==> src/rtl/sc_statemachine_race.sv <==
// -----------------------------------------------------------------------------
// sc_statemachine_race
//   Game controller for the N-player car race. Sequences start, ready,
//   per-level move cycles, collision loss and win. Owns the score counter,
//   the level index, the latched loser mask and the end-of-game hold counter.
//   Drives the timer reload value and the one-cycle move strobe that steps the
//   car shift registers in the datapath.
// -----------------------------------------------------------------------------
module sc_statemachine_race #(
  parameter int NUM_PLAYERS = 2,
  parameter int NUM_LEVELS  = 3,
  parameter int POINT_W     = 8,
  parameter int LEVEL_STEP  = 32,
  parameter int WIN_POINTS  = 128,
  parameter int TIMER_W     = 4,
  parameter int BASE_PERIOD = 12,
  parameter int PERIOD_STEP = 4,
  parameter int HOLD_TICKS  = 3,
  // Derived widths; a single-level game still gets a 1-bit level bus.
  localparam int LEVEL_W    = (NUM_LEVELS > 1) ? $clog2(NUM_LEVELS) : 1
) (
  input  logic                   SC_STATEMACHINE_RACE_CLOCK_50,
  input  logic                   SC_STATEMACHINE_RACE_RESET_InLow,
  input  logic                   SC_STATEMACHINE_RACE_startButton_InLow,
  input  logic [NUM_PLAYERS-1:0] SC_STATEMACHINE_RACE_ready_InLow,
  input  logic                   SC_STATEMACHINE_RACE_timer_InLow,
  input  logic [NUM_PLAYERS-1:0] SC_STATEMACHINE_RACE_collision_InLow,
  output logic                   SC_STATEMACHINE_RACE_clear_OutLow,
  output logic                   SC_STATEMACHINE_RACE_move_Out,
  output logic [TIMER_W-1:0]     SC_STATEMACHINE_RACE_timerLoad_OutBUS,
  output logic [LEVEL_W-1:0]     SC_STATEMACHINE_RACE_level_OutBUS,
  output logic [POINT_W-1:0]     SC_STATEMACHINE_RACE_points_OutBUS,
  output logic [NUM_PLAYERS-1:0] SC_STATEMACHINE_RACE_loser_OutBUS,
  output logic                   SC_STATEMACHINE_RACE_win_Out
);

  localparam int HOLD_W = $clog2(HOLD_TICKS + 1);

  // Four-bit encoding leaves spare codes; any of them recovers through RESET.
  typedef enum logic [3:0] {
    ST_RESET = 4'd0,
    ST_START = 4'd1,
    ST_GO    = 4'd2,
    ST_PLAY  = 4'd3,
    ST_MOVE  = 4'd4,
    ST_CHECK = 4'd5,
    ST_LOSE  = 4'd6,
    ST_WIN   = 4'd7
  } state_e;

  // Short local names for the clock, reset and the active-low inputs.
  logic                   clk;
  logic                   rst_n;
  logic                   start_req;
  logic                   all_ready;
  logic                   timer_exp;
  logic                   any_hit;

  assign clk       = SC_STATEMACHINE_RACE_CLOCK_50;
  assign rst_n     = SC_STATEMACHINE_RACE_RESET_InLow;
  assign start_req = ~SC_STATEMACHINE_RACE_startButton_InLow;
  assign all_ready = (SC_STATEMACHINE_RACE_ready_InLow == '0);
  assign timer_exp = ~SC_STATEMACHINE_RACE_timer_InLow;
  assign any_hit   = (SC_STATEMACHINE_RACE_collision_InLow != '1);

  state_e                 state_q,  state_d;
  logic [POINT_W-1:0]     points_q, points_d;
  logic [LEVEL_W-1:0]     level_q,  level_d;
  logic [NUM_PLAYERS-1:0] loser_q,  loser_d;
  logic [HOLD_W-1:0]      hold_q,   hold_d;

  logic [POINT_W-1:0]     points_inc;
  logic [LEVEL_W-1:0]     level_target;
  int                     level_calc;
  int                     reload_calc;

  // Saturating score increment: the counter parks at all-ones.
  assign points_inc = (points_q == '1) ? points_q : points_q + 1'b1;

  // Level the current score entitles the player to, capped at the top level
  // and never below the level already reached.
  always_comb begin
    level_calc = int'(points_q) / LEVEL_STEP;
    if (level_calc > NUM_LEVELS - 1) begin
      level_calc = NUM_LEVELS - 1;
    end
    if (level_calc < int'(level_q)) begin
      level_calc = int'(level_q);
    end
    level_target = LEVEL_W'(level_calc);
  end

  // Timer reload shrinks with each level and bottoms out at one tick.
  always_comb begin
    // NOTE: signed int arithmetic so an over-large level goes negative and
    // clamps, instead of wrapping to a huge unsigned reload.
    reload_calc = BASE_PERIOD - int'(level_q) * PERIOD_STEP;
    if (reload_calc < 1) begin
      reload_calc = 1;
    end
  end

  // Next-state and next-register logic for the game sequence.
  always_comb begin
    // NOTE: every signal written here gets a default first, so no path
    // through the case leaves one unassigned and infers a latch.
    state_d  = state_q;
    points_d = points_q;
    level_d  = level_q;
    loser_d  = loser_q;
    hold_d   = hold_q;

    unique case (state_q)
      ST_RESET: state_d = ST_START;

      ST_START: if (start_req) state_d = ST_GO;

      ST_GO: if (all_ready) state_d = ST_PLAY;

      ST_PLAY: if (timer_exp) state_d = ST_MOVE;

      ST_MOVE: begin
        points_d = points_inc;
        state_d  = ST_CHECK;
      end

      // Collision beats win; a clean move may promote the level.
      ST_CHECK: begin
        if (any_hit) begin
          loser_d = ~SC_STATEMACHINE_RACE_collision_InLow;
          state_d = ST_LOSE;
        end else if (points_q >= POINT_W'(WIN_POINTS)) begin
          state_d = ST_WIN;
        end else begin
          level_d = level_target;
          state_d = ST_PLAY;
        end
      end

      // Hold the result on screen for a number of timer expiries.
      ST_LOSE, ST_WIN: begin
        if (timer_exp) begin
          if (hold_q == HOLD_W'(HOLD_TICKS - 1)) begin
            state_d = ST_RESET;
          end else begin
            hold_d = hold_q + 1'b1;
          end
        end
      end

      default: state_d = ST_RESET;
    endcase

    // Every way into RESET wipes the game registers on the same edge.
    if (state_d == ST_RESET) begin
      points_d = '0;
      level_d  = '0;
      loser_d  = '0;
      hold_d   = '0;
    end
  end

  // State and game registers with synchronous active-low reset.
  always_ff @(posedge clk) begin
    // NOTE: non-blocking assignments so every register samples the values
    // from before this edge, independent of statement order.
    if (!rst_n) begin
      state_q  <= ST_RESET;
      points_q <= '0;
      level_q  <= '0;
      loser_q  <= '0;
      hold_q   <= '0;
    end else begin
      state_q  <= state_d;
      points_q <= points_d;
      level_q  <= level_d;
      loser_q  <= loser_d;
      hold_q   <= hold_d;
    end
  end

  // Outputs are decodes of registered state, valid in the cycle a state is entered.
  assign SC_STATEMACHINE_RACE_clear_OutLow     = (state_q != ST_RESET);
  assign SC_STATEMACHINE_RACE_move_Out         = (state_q == ST_MOVE);
  assign SC_STATEMACHINE_RACE_win_Out          = (state_q == ST_WIN);
  assign SC_STATEMACHINE_RACE_timerLoad_OutBUS = TIMER_W'(reload_calc);
  assign SC_STATEMACHINE_RACE_level_OutBUS     = level_q;
  assign SC_STATEMACHINE_RACE_points_OutBUS    = points_q;
  assign SC_STATEMACHINE_RACE_loser_OutBUS     = loser_q;

endmodule

==> config.mk <==
export PLATFORM = asap7
export DESIGN_NAME = sc_statemachine_race
export DESIGN_NICKNAME = d
export VERILOG_FILES = /design/src/rtl/sc_statemachine_race.sv
export SDC_FILE = /design/constraint.sdc
export NUM_CORES = 1
export LEC_CHECK = 0
export ABC_AREA = 0
export BUFFER_PORTS_ARGS = -buffer_cell BUFx2_ASAP7_75t_R
export CAP_MARGIN = 25
export CORE_ASPECT_RATIO = 1.75
export CORE_UTILIZATION = 45
export CORNER = TC
export DETAILED_ROUTE_END_ITERATION = 8
export GPL_ROUTABILITY_DRIVEN = 0
export PLACE_DENSITY = 0.74
export SYNTH_ARGS = -nofsm -noshare
export SYNTH_HDL_FRONTEND = slang
export SYNTH_SLANG_ARGS = --single-unit
==> constraint.sdc <==
# times in ps, capacitances in fF
create_clock -name SC_STATEMACHINE_RACE_CLOCK_50 -period 480 [get_ports SC_STATEMACHINE_RACE_CLOCK_50]
set_input_delay 144 -clock SC_STATEMACHINE_RACE_CLOCK_50 [delete_from_list [all_inputs] [get_ports SC_STATEMACHINE_RACE_CLOCK_50]]
set_output_delay 144 -clock SC_STATEMACHINE_RACE_CLOCK_50 [all_outputs]
set_load 0.5 [all_outputs]
==> summary.txt, run 1 <==
Synth
  • Ys flop type: DFFHQNx1
  • Most common cell in the netlist: INVx1
  • Syn Std Cell Area: 14.67 um2
  • Async S/R FF share, synth: 0%
  • Synth Register Bits: 17
  • Yosys warning total: 1
  • Yosys top cell by area: DFFHQNx1
  • Adder-cell area share of the yosys netlist: 0%
  • Ranking of synthesized cells by area: DFFHQNx1 34%, INVx1 6.0%, AND3x1 5.4%
  • Area fraction in and, or, nand and nor cells after synthesis: 34.39%
  • Share of the synthesized area in the top cell type: 33.80%
  • Unique masters post-synth: 33
  • Complex-gate fraction of the synthesized area: 14.81%
  • XOR/XNOR Fraction of Synth Area: 4.473%
  • Largest family of logic cells by synthesized area: simple AND/OR/NAND/NOR gates
  • Sequential area share after synthesis: 33.80%
  • Synthesized area per cell: 0.1222 um2
  • Post-synth top cells: 20 x INVx1, 17 x DFFHQNx1, 9 x AND3x1, 7 x AND3x2, 7 x OR3x1
  • Mapped Nets: 128
  • Post-Syn Instances: 120

Hold path
  • Path type of the worst min-delay path: reg2reg
  • Hold Crit Start: SC_STATEMACHINE_RACE_loser_OutBUS[1]$_SDFFE_PP0P_

STA
  • Final setup fails: 0
  • Unrepaired setup endpoints after global routing: false
  • Hold Worst Slack: 70.91 ps
  • F_max: 2501 MHz
  • Fin crit period: 399.9 ps
  • Final Skew: 3.262 ps
  • Worst Max-Slew Pin Slew: 84.79 ps
  • Fin Setup TNS: 0 ps
  • Final Hold Vio Count: 0
  • Worst rel slew slack: 73.50%
  • Slew Viols, Final: 0
  • Final worst path period share: 83.31%

GRT
  • Global-route wire length before repair: 432 um
  • Gr usage total: 5.520%
  • Largest net degree at the start of global routing: 18
  • Vias in the first global route: 1,025
  • GRT Residual Overflow: 0

Die
  • Die W: 6.315 um
  • Starting Density: 47.16%
  • Core region area: 31.10 um2
  • Core Rows: 27
  • Die height: 9.551 um
  • Boundary pin count: 27
  • Full die area: 60.31 um2

Clocking
  • Cts repair resizes: 0
  • H-tree depth: 1
  • CTS root buffer: BUFx2
  • CTS Sinks: 17
  • Setup Buffers After CTS: 0
  • CTS tree: built
  • CTS buffer count: 3
  • Clock Tree Buf Depth: 2
  • CTS clock-pin slew for the worst setup and hold paths: 29 ps
  • Clock Latency Late Sink: 44 ps
  • Post-cts hold buffer count: 0

Pwr
  • Internal power: 55.70 uW
  • Combinational power share: 13.9%
  • Leakage: 16.21 nW
  • Switching share of power: 27.01%
  • Peak VDD IR: 0.9637 mV
  • Net switching power: 20.62 uW
  • Flop pwr share: 58.3%
  • Pwr dens: 4341 mW/mm2
  • Clock Power Share: 27.8%

Detailed routing
  • DR WL M4: 18 um
  • Final ANT Viol Nets: 0
  • # DRC: 0
  • Pre-antenna DRT Iters: 2
  • Vias per cell: 5.610
  • Iter 0 DRT Violations: 10
  • Top layer in use: M5
  • M3 routed WL: 139 um
  • Drt total wl: 262 um
  • Via count: 1,094
  • WL/cell: 1.344 um
  • M2 Wirelength: 94 um

Critical path
  • Worst path max stage delay: 86 ps
  • CP endpoint kind: output pin
  • Startpoint type of the worst setup path: flop
  • Worst reg2reg path startpoint: state_q[2]$_SDFF_PN0_
  • Slowest CP cell: DFFHQNx1
  • Critical path peak fanout: 12
  • Crit path launch: state_q[2]$_SDFF_PN0_
  • Critical path required time: 336 ps
  • Worst setup path category: reg2out
  • Critical path data arrival time: 256 ps
  • Worst-path cell chain: INVx1 -> AND3x1 -> BUFx2

Cells and area
  • N_diodes: 0
  • Fill cells: 184
  • Area delta synth->final: 19.88%
  • Final nets: 150
  • Share of cells above drive strength 1: 43.26%
  • Core Util, Final: 56.54%
  • Fin cells: 195

Placed design
  • Buffers added on ports: 25
  • Post-Place Cells: 191
  • Post-DP HPWL: 213.9 um

Outcome
  • Status: complete, no violations

Flow run
  • Maxcap violations: 0
critical path: cells and delay by family, from the launching register on:
family | cells | cell delay, ps
AND/OR/NAND/NOR | 1 | 53
buffers and inverters | 2 | 70
flip-flops | 1 | 86
layout by cell type (no fill, tap or decap), drive strengths merged:
master   n
DFFHQN  17
AND4     5
AOI22    2
OR2      3
INV     22
OR5      2
NOR2     4
OAI22    1
BUF     29
AND3    16
OR3      7
NAND3    2
AND2     3
OA211    3
OA21     3
NAND2    3
TIELO    1
AO211    1
AO21     4
AOI21    1
AO221    1
OR4      5
OAI21    2
XNOR2    4
kinds of logic after synthesis:
kind of cell	after synthesis
buf+inv	30
flops	17
simple gates	50
compound gates	18
other cells	1
xor+xnor	4
routing by layer:
| layer | global-route usage, % | vias to the layer above |
|---|---|---|
| M3 | 12.20 | 53 |
| M7 | 0 | - |
| M1 | - | 445 |
| M4 | 1.639 | 14 |
| M6 | 0 | 0 |
| M5 | 2.615 | 0 |
| M2 | 10.22 | 582 |
flip-flops by register name, summed over array words and instances (netlist names):
register / cells
SC_STATEMACHINE_RACE_points_OutBUS: 8
SC_STATEMACHINE_RACE_level_OutBUS: 2
hold_q: 2
SC_STATEMACHINE_RACE_loser_OutBUS: 2
state_q: 3
per-stage QoR:
stage	cell area (um2)	worst slack (ps)	power, mW
finish	17.58	80.11	0.07633
global route	17.58	69.02	0.07846
CTS	17.58	80.00	0.07686
detailed placement	17.29	132.4	0.05692
global placement	17.29	135.5	0.05676
floorplan	14.67	159.0	0.05593
power by group through the flow:
stage          clock (mW)  combinational [mW]  sequential [mW]
5_1_grt            0.0228              0.0110           0.0446
4_1_cts            0.0218              0.0106           0.0445
6_report           0.0212              0.0106           0.0445
2_1_floorplan           0              0.0112           0.0448
3_5_place_dp            0              0.0106           0.0463
3_3_place_gp            0              0.0104           0.0463
final timing paths:
check	to	slack (ps)	cells past startpoint
setup / recovery	SC_STATEMACHINE_RACE_move_Out	80	3
hold / removal	SC_STATEMACHINE_RACE_loser_OutBUS[1]$_SDFFE_PP0P_	71	2
setup reg to reg	SC_STATEMACHINE_RACE_points_OutBUS[3]$_SDFFE_PP0P_	190	5
hold reg to reg	SC_STATEMACHINE_RACE_loser_OutBUS[1]$_SDFFE_PP0P_	71	2
cell type report:
type | count | area (um2) | area share (%)
inverter | 22 | 1.021 | 5.804
clock buffer | 4 | 0.2916 | 1.658
sequential | 17 | 4.957 | 28.19
tap | 54 | 1.575 | 8.955
multi-input combinational | 72 | 7.873 | 44.78
tie | 1 | 0.04374 | 0.2488
timing repair buffer | 25 | 1.823 | 10.36
Note: power is estimated with default switching activity, not from simulation.
==> inputs of run 2 (changes only) <==
==> constraint.sdc (replaced) <==
# times in ps, capacitances in fF
create_clock -name SC_STATEMACHINE_RACE_CLOCK_50 -period 370 [get_ports SC_STATEMACHINE_RACE_CLOCK_50]
set_input_delay 111 -clock SC_STATEMACHINE_RACE_CLOCK_50 [delete_from_list [all_inputs] [get_ports SC_STATEMACHINE_RACE_CLOCK_50]]
set_output_delay 111 -clock SC_STATEMACHINE_RACE_CLOCK_50 [all_outputs]
set_load 0.5 [all_outputs]
==> run 2 against run 1 <==
Global-route usage rose by 0.070 points. Largest cell class unchanged. First-iteration DRC count rose by 90%. Largest power group unchanged. Sequential share of layout area fell by 0.35 points. Critical endpoint unchanged. Total power rose by 43%.
==> summary.txt, run 2 (synthesis gave the netlist of run 1 again) <==
Pwr
  • Pwr dens: 6127 mW/mm2 (+41%)
  • Peak VDD IR: 1.956 mV (+100%)
  • Leakage: 16.65 nW (+2.7%)

Die
  • Die W: 6.315 um (unchanged)
  • Core region area: 31.10 um2 (unchanged)
  • Core Rows: 27 (unchanged)
  • Full die area: 60.31 um2 (unchanged)
  • Starting Density: 47.16% (unchanged)
  • Die height: 9.551 um (unchanged)
  • Boundary pin count: 27 (unchanged)

Cells and area
  • N_diodes: 0 (unchanged)
  • Most frequent cells in the layout: 28 x BUFx2, 20 x INVx1, 17 x DFFHQNx1
  • Core Util, Final: 57.24% (+0.70 points)
  • Final nets: 151 (+0.67%)
  • Fill cells: 178 (-3.3%)
  • Most common cell after layout, fill and taps aside: BUFx2
  • Fin cells: 196 (+0.51%)
  • Area delta synth->final: 21.38%
  • Max reg flops: 8 (unchanged)
  • Share of cells above drive strength 1: 43.66% (+0.40 points)

GRT
  • M4 Usage GRT: 1.776% (+0.14 points)
  • Global-route wire length before repair: 437 um (+1.2%)
  • Gr usage total: 5.590% (+0.070 points)
  • M2 Use GR: 10.14% (-0.080 points)
  • GRT Residual Overflow: 0 (unchanged)
  • Largest net degree at the start of global routing: 18 (unchanged)
  • Vias in the first global route: 1,063 (+3.7%)
  • Grt peak-use layer: M3
  • GRT M3 Usage: 12.51% (+0.31 points)

Clocking
  • Post-cts hold buffer count: 0 (unchanged)
  • CTS tree: built
  • Setup Buffers After CTS: 0 (unchanged)
  • CTS buffer count: 3 (unchanged)
  • Cts repair resizes: 0 (unchanged)
  • CTS root buffer: BUFx2
  • CTS clock-pin slew for the worst setup and hold paths: 32 ps (+3 ps)
  • Clock Latency Late Sink: 46 ps (+2 ps)
  • CTS Sinks: 17 (unchanged)
  • H-tree depth: 1 (unchanged)
  • Clock Tree Buf Depth: 2 (unchanged)

STA
  • Final Skew: 4.027 ps (+0.7653 ps)
  • Fin crit period: 336.8 ps
  • Hold Worst Slack: 69.66 ps (-1.251 ps)
  • Unrepaired setup endpoints after global routing: false
  • Slew Viols, Final: 0 (unchanged)
  • Worst Max-Slew Pin Slew: 85.49 ps (+0.7040 ps)
  • Final setup fails: 0 (unchanged)
  • Final worst path period share: 91.02%
  • F_max: 2969 MHz
  • Worst rel slew slack: 73.28% (-0.22 points)
  • Final Hold Vio Count: 0 (unchanged)
  • Setup WS post-layout: 33.23 ps (-46.88 ps)
  • Fin Setup TNS: 0 ps (unchanged)

Critical path
  • Critical path peak fanout: 8 (-4)
  • Slowest CP cell: DFFHQNx1
  • Buffers and inverters on the worst path: 1 (-1)
  • Critical path data arrival time: 226 ps (-30 ps)
  • CP endpoint kind: output pin
  • Worst setup path category: reg2out
  • Worst-path cell chain: AND3x1 -> BUFx2
  • Startpoint type of the worst setup path: flop
  • Worst path max stage delay: 91 ps (+5 ps)
  • Crit path max-delay family: flip-flops
  • Critical path required time: 259 ps (-77 ps)

Placed design
  • Buffers added on ports: 25 (unchanged)
  • Post-Place Cells: 192 (+0.52%)
  • Post-DP HPWL: 212.5 um (-0.65%)
  • Setup WS pre-CTS: 55.47 ps (-76.89 ps)

Flow run
  • Maxcap violations: 0 (unchanged)

Detailed routing
  • # DRC: 0 (unchanged)
  • Via count: 1,035 (-5.4%)
  • Final ANT Viol Nets: 0 (unchanged)
  • WL/cell: 1.347 um (+0.25%)
  • Vias per cell: 5.281 (-5.9%)
  • Pre-antenna DRT Iters: 4 (+2)
  • Iter 0 DRT Violations: 19 (+9)
  • Drt total wl: 264 um (+0.76%)

Hold path
  • Path type of the worst min-delay path: reg2reg

Outcome
  • Status: complete, no violations
==> run 2: cell types whose count changed in the layout (fill, tap and decap cells not counted) <==
cell    before  now
BUFx3        0    1
BUFx2       29   28
BUFx10       0    1
==> run 2: power by group <==
part	switching (mW)	leakage, nW	internal [mW]
combinational	0.00805	12.4	0.00607
clock	0.0178	0.512	0.0197
sequential	0.00219	3.73	0.0553
==> run 2: through the flow <==
step / total power [mW] / instance area (um2)
finish: 0.1091 / 17.80
global route: 0.1120 / 17.80
CTS: 0.1096 / 17.80
detailed placement: 0.07396 / 17.38
global placement: 0.07372 / 17.38
floorplan: 0.07255 / 14.67
==> run 2: final timing paths <==
path	start	end	slack, ps	depth (start not counted)
setup / recovery	state_q[1]$_SDFF_PN0_	SC_STATEMACHINE_RACE_move_Out	33	2
hold / removal	SC_STATEMACHINE_RACE_loser_OutBUS[1]$_SDFFE_PP0P_	SC_STATEMACHINE_RACE_loser_OutBUS[1]$_SDFFE_PP0P_	70	2
setup reg to reg	state_q[1]$_SDFF_PN0_	SC_STATEMACHINE_RACE_level_OutBUS[1]$_SDFFE_PP0P_	88	5
hold reg to reg	SC_STATEMACHINE_RACE_loser_OutBUS[1]$_SDFFE_PP0P_	SC_STATEMACHINE_RACE_loser_OutBUS[1]$_SDFFE_PP0P_	70	2
==> run 2: area by class of cell <==
| type | count | area [um2] | share of cell area [%] |
|---|---|---|---|
| sequential | 17 | 4.957 | 27.85 |
| timing repair buffer | 26 | 1.910 | 10.73 |
| multi-input combinational | 72 | 7.873 | 44.23 |
| tap | 54 | 1.575 | 8.845 |
| clock buffer | 4 | 0.4228 | 2.375 |
| inverter | 22 | 1.021 | 5.733 |
| tie | 1 | 0.04374 | 0.2457 |
==> run 2: per-layer routing <==
| layer | part of all wire [%] | vias up | routed length, um |
|---|---|---|---|
| M5 | 3.0 | 0 | 8 |
| M4 | 6.4 | 14 | 17 |
| M2 | 37 | 533 | 97 |
| M1 | - | 446 | - |
| M7 | 0 | - | 0 |
| M6 | 0 | 0 | 0 |
| M3 | 53 | 42 | 141 |
==> run 2: worst min-delay path, cell delays in order (launching register included) <==
cell	delay, ps
DFFHQNx1	59
OAI22x1	11
AND3x2	18
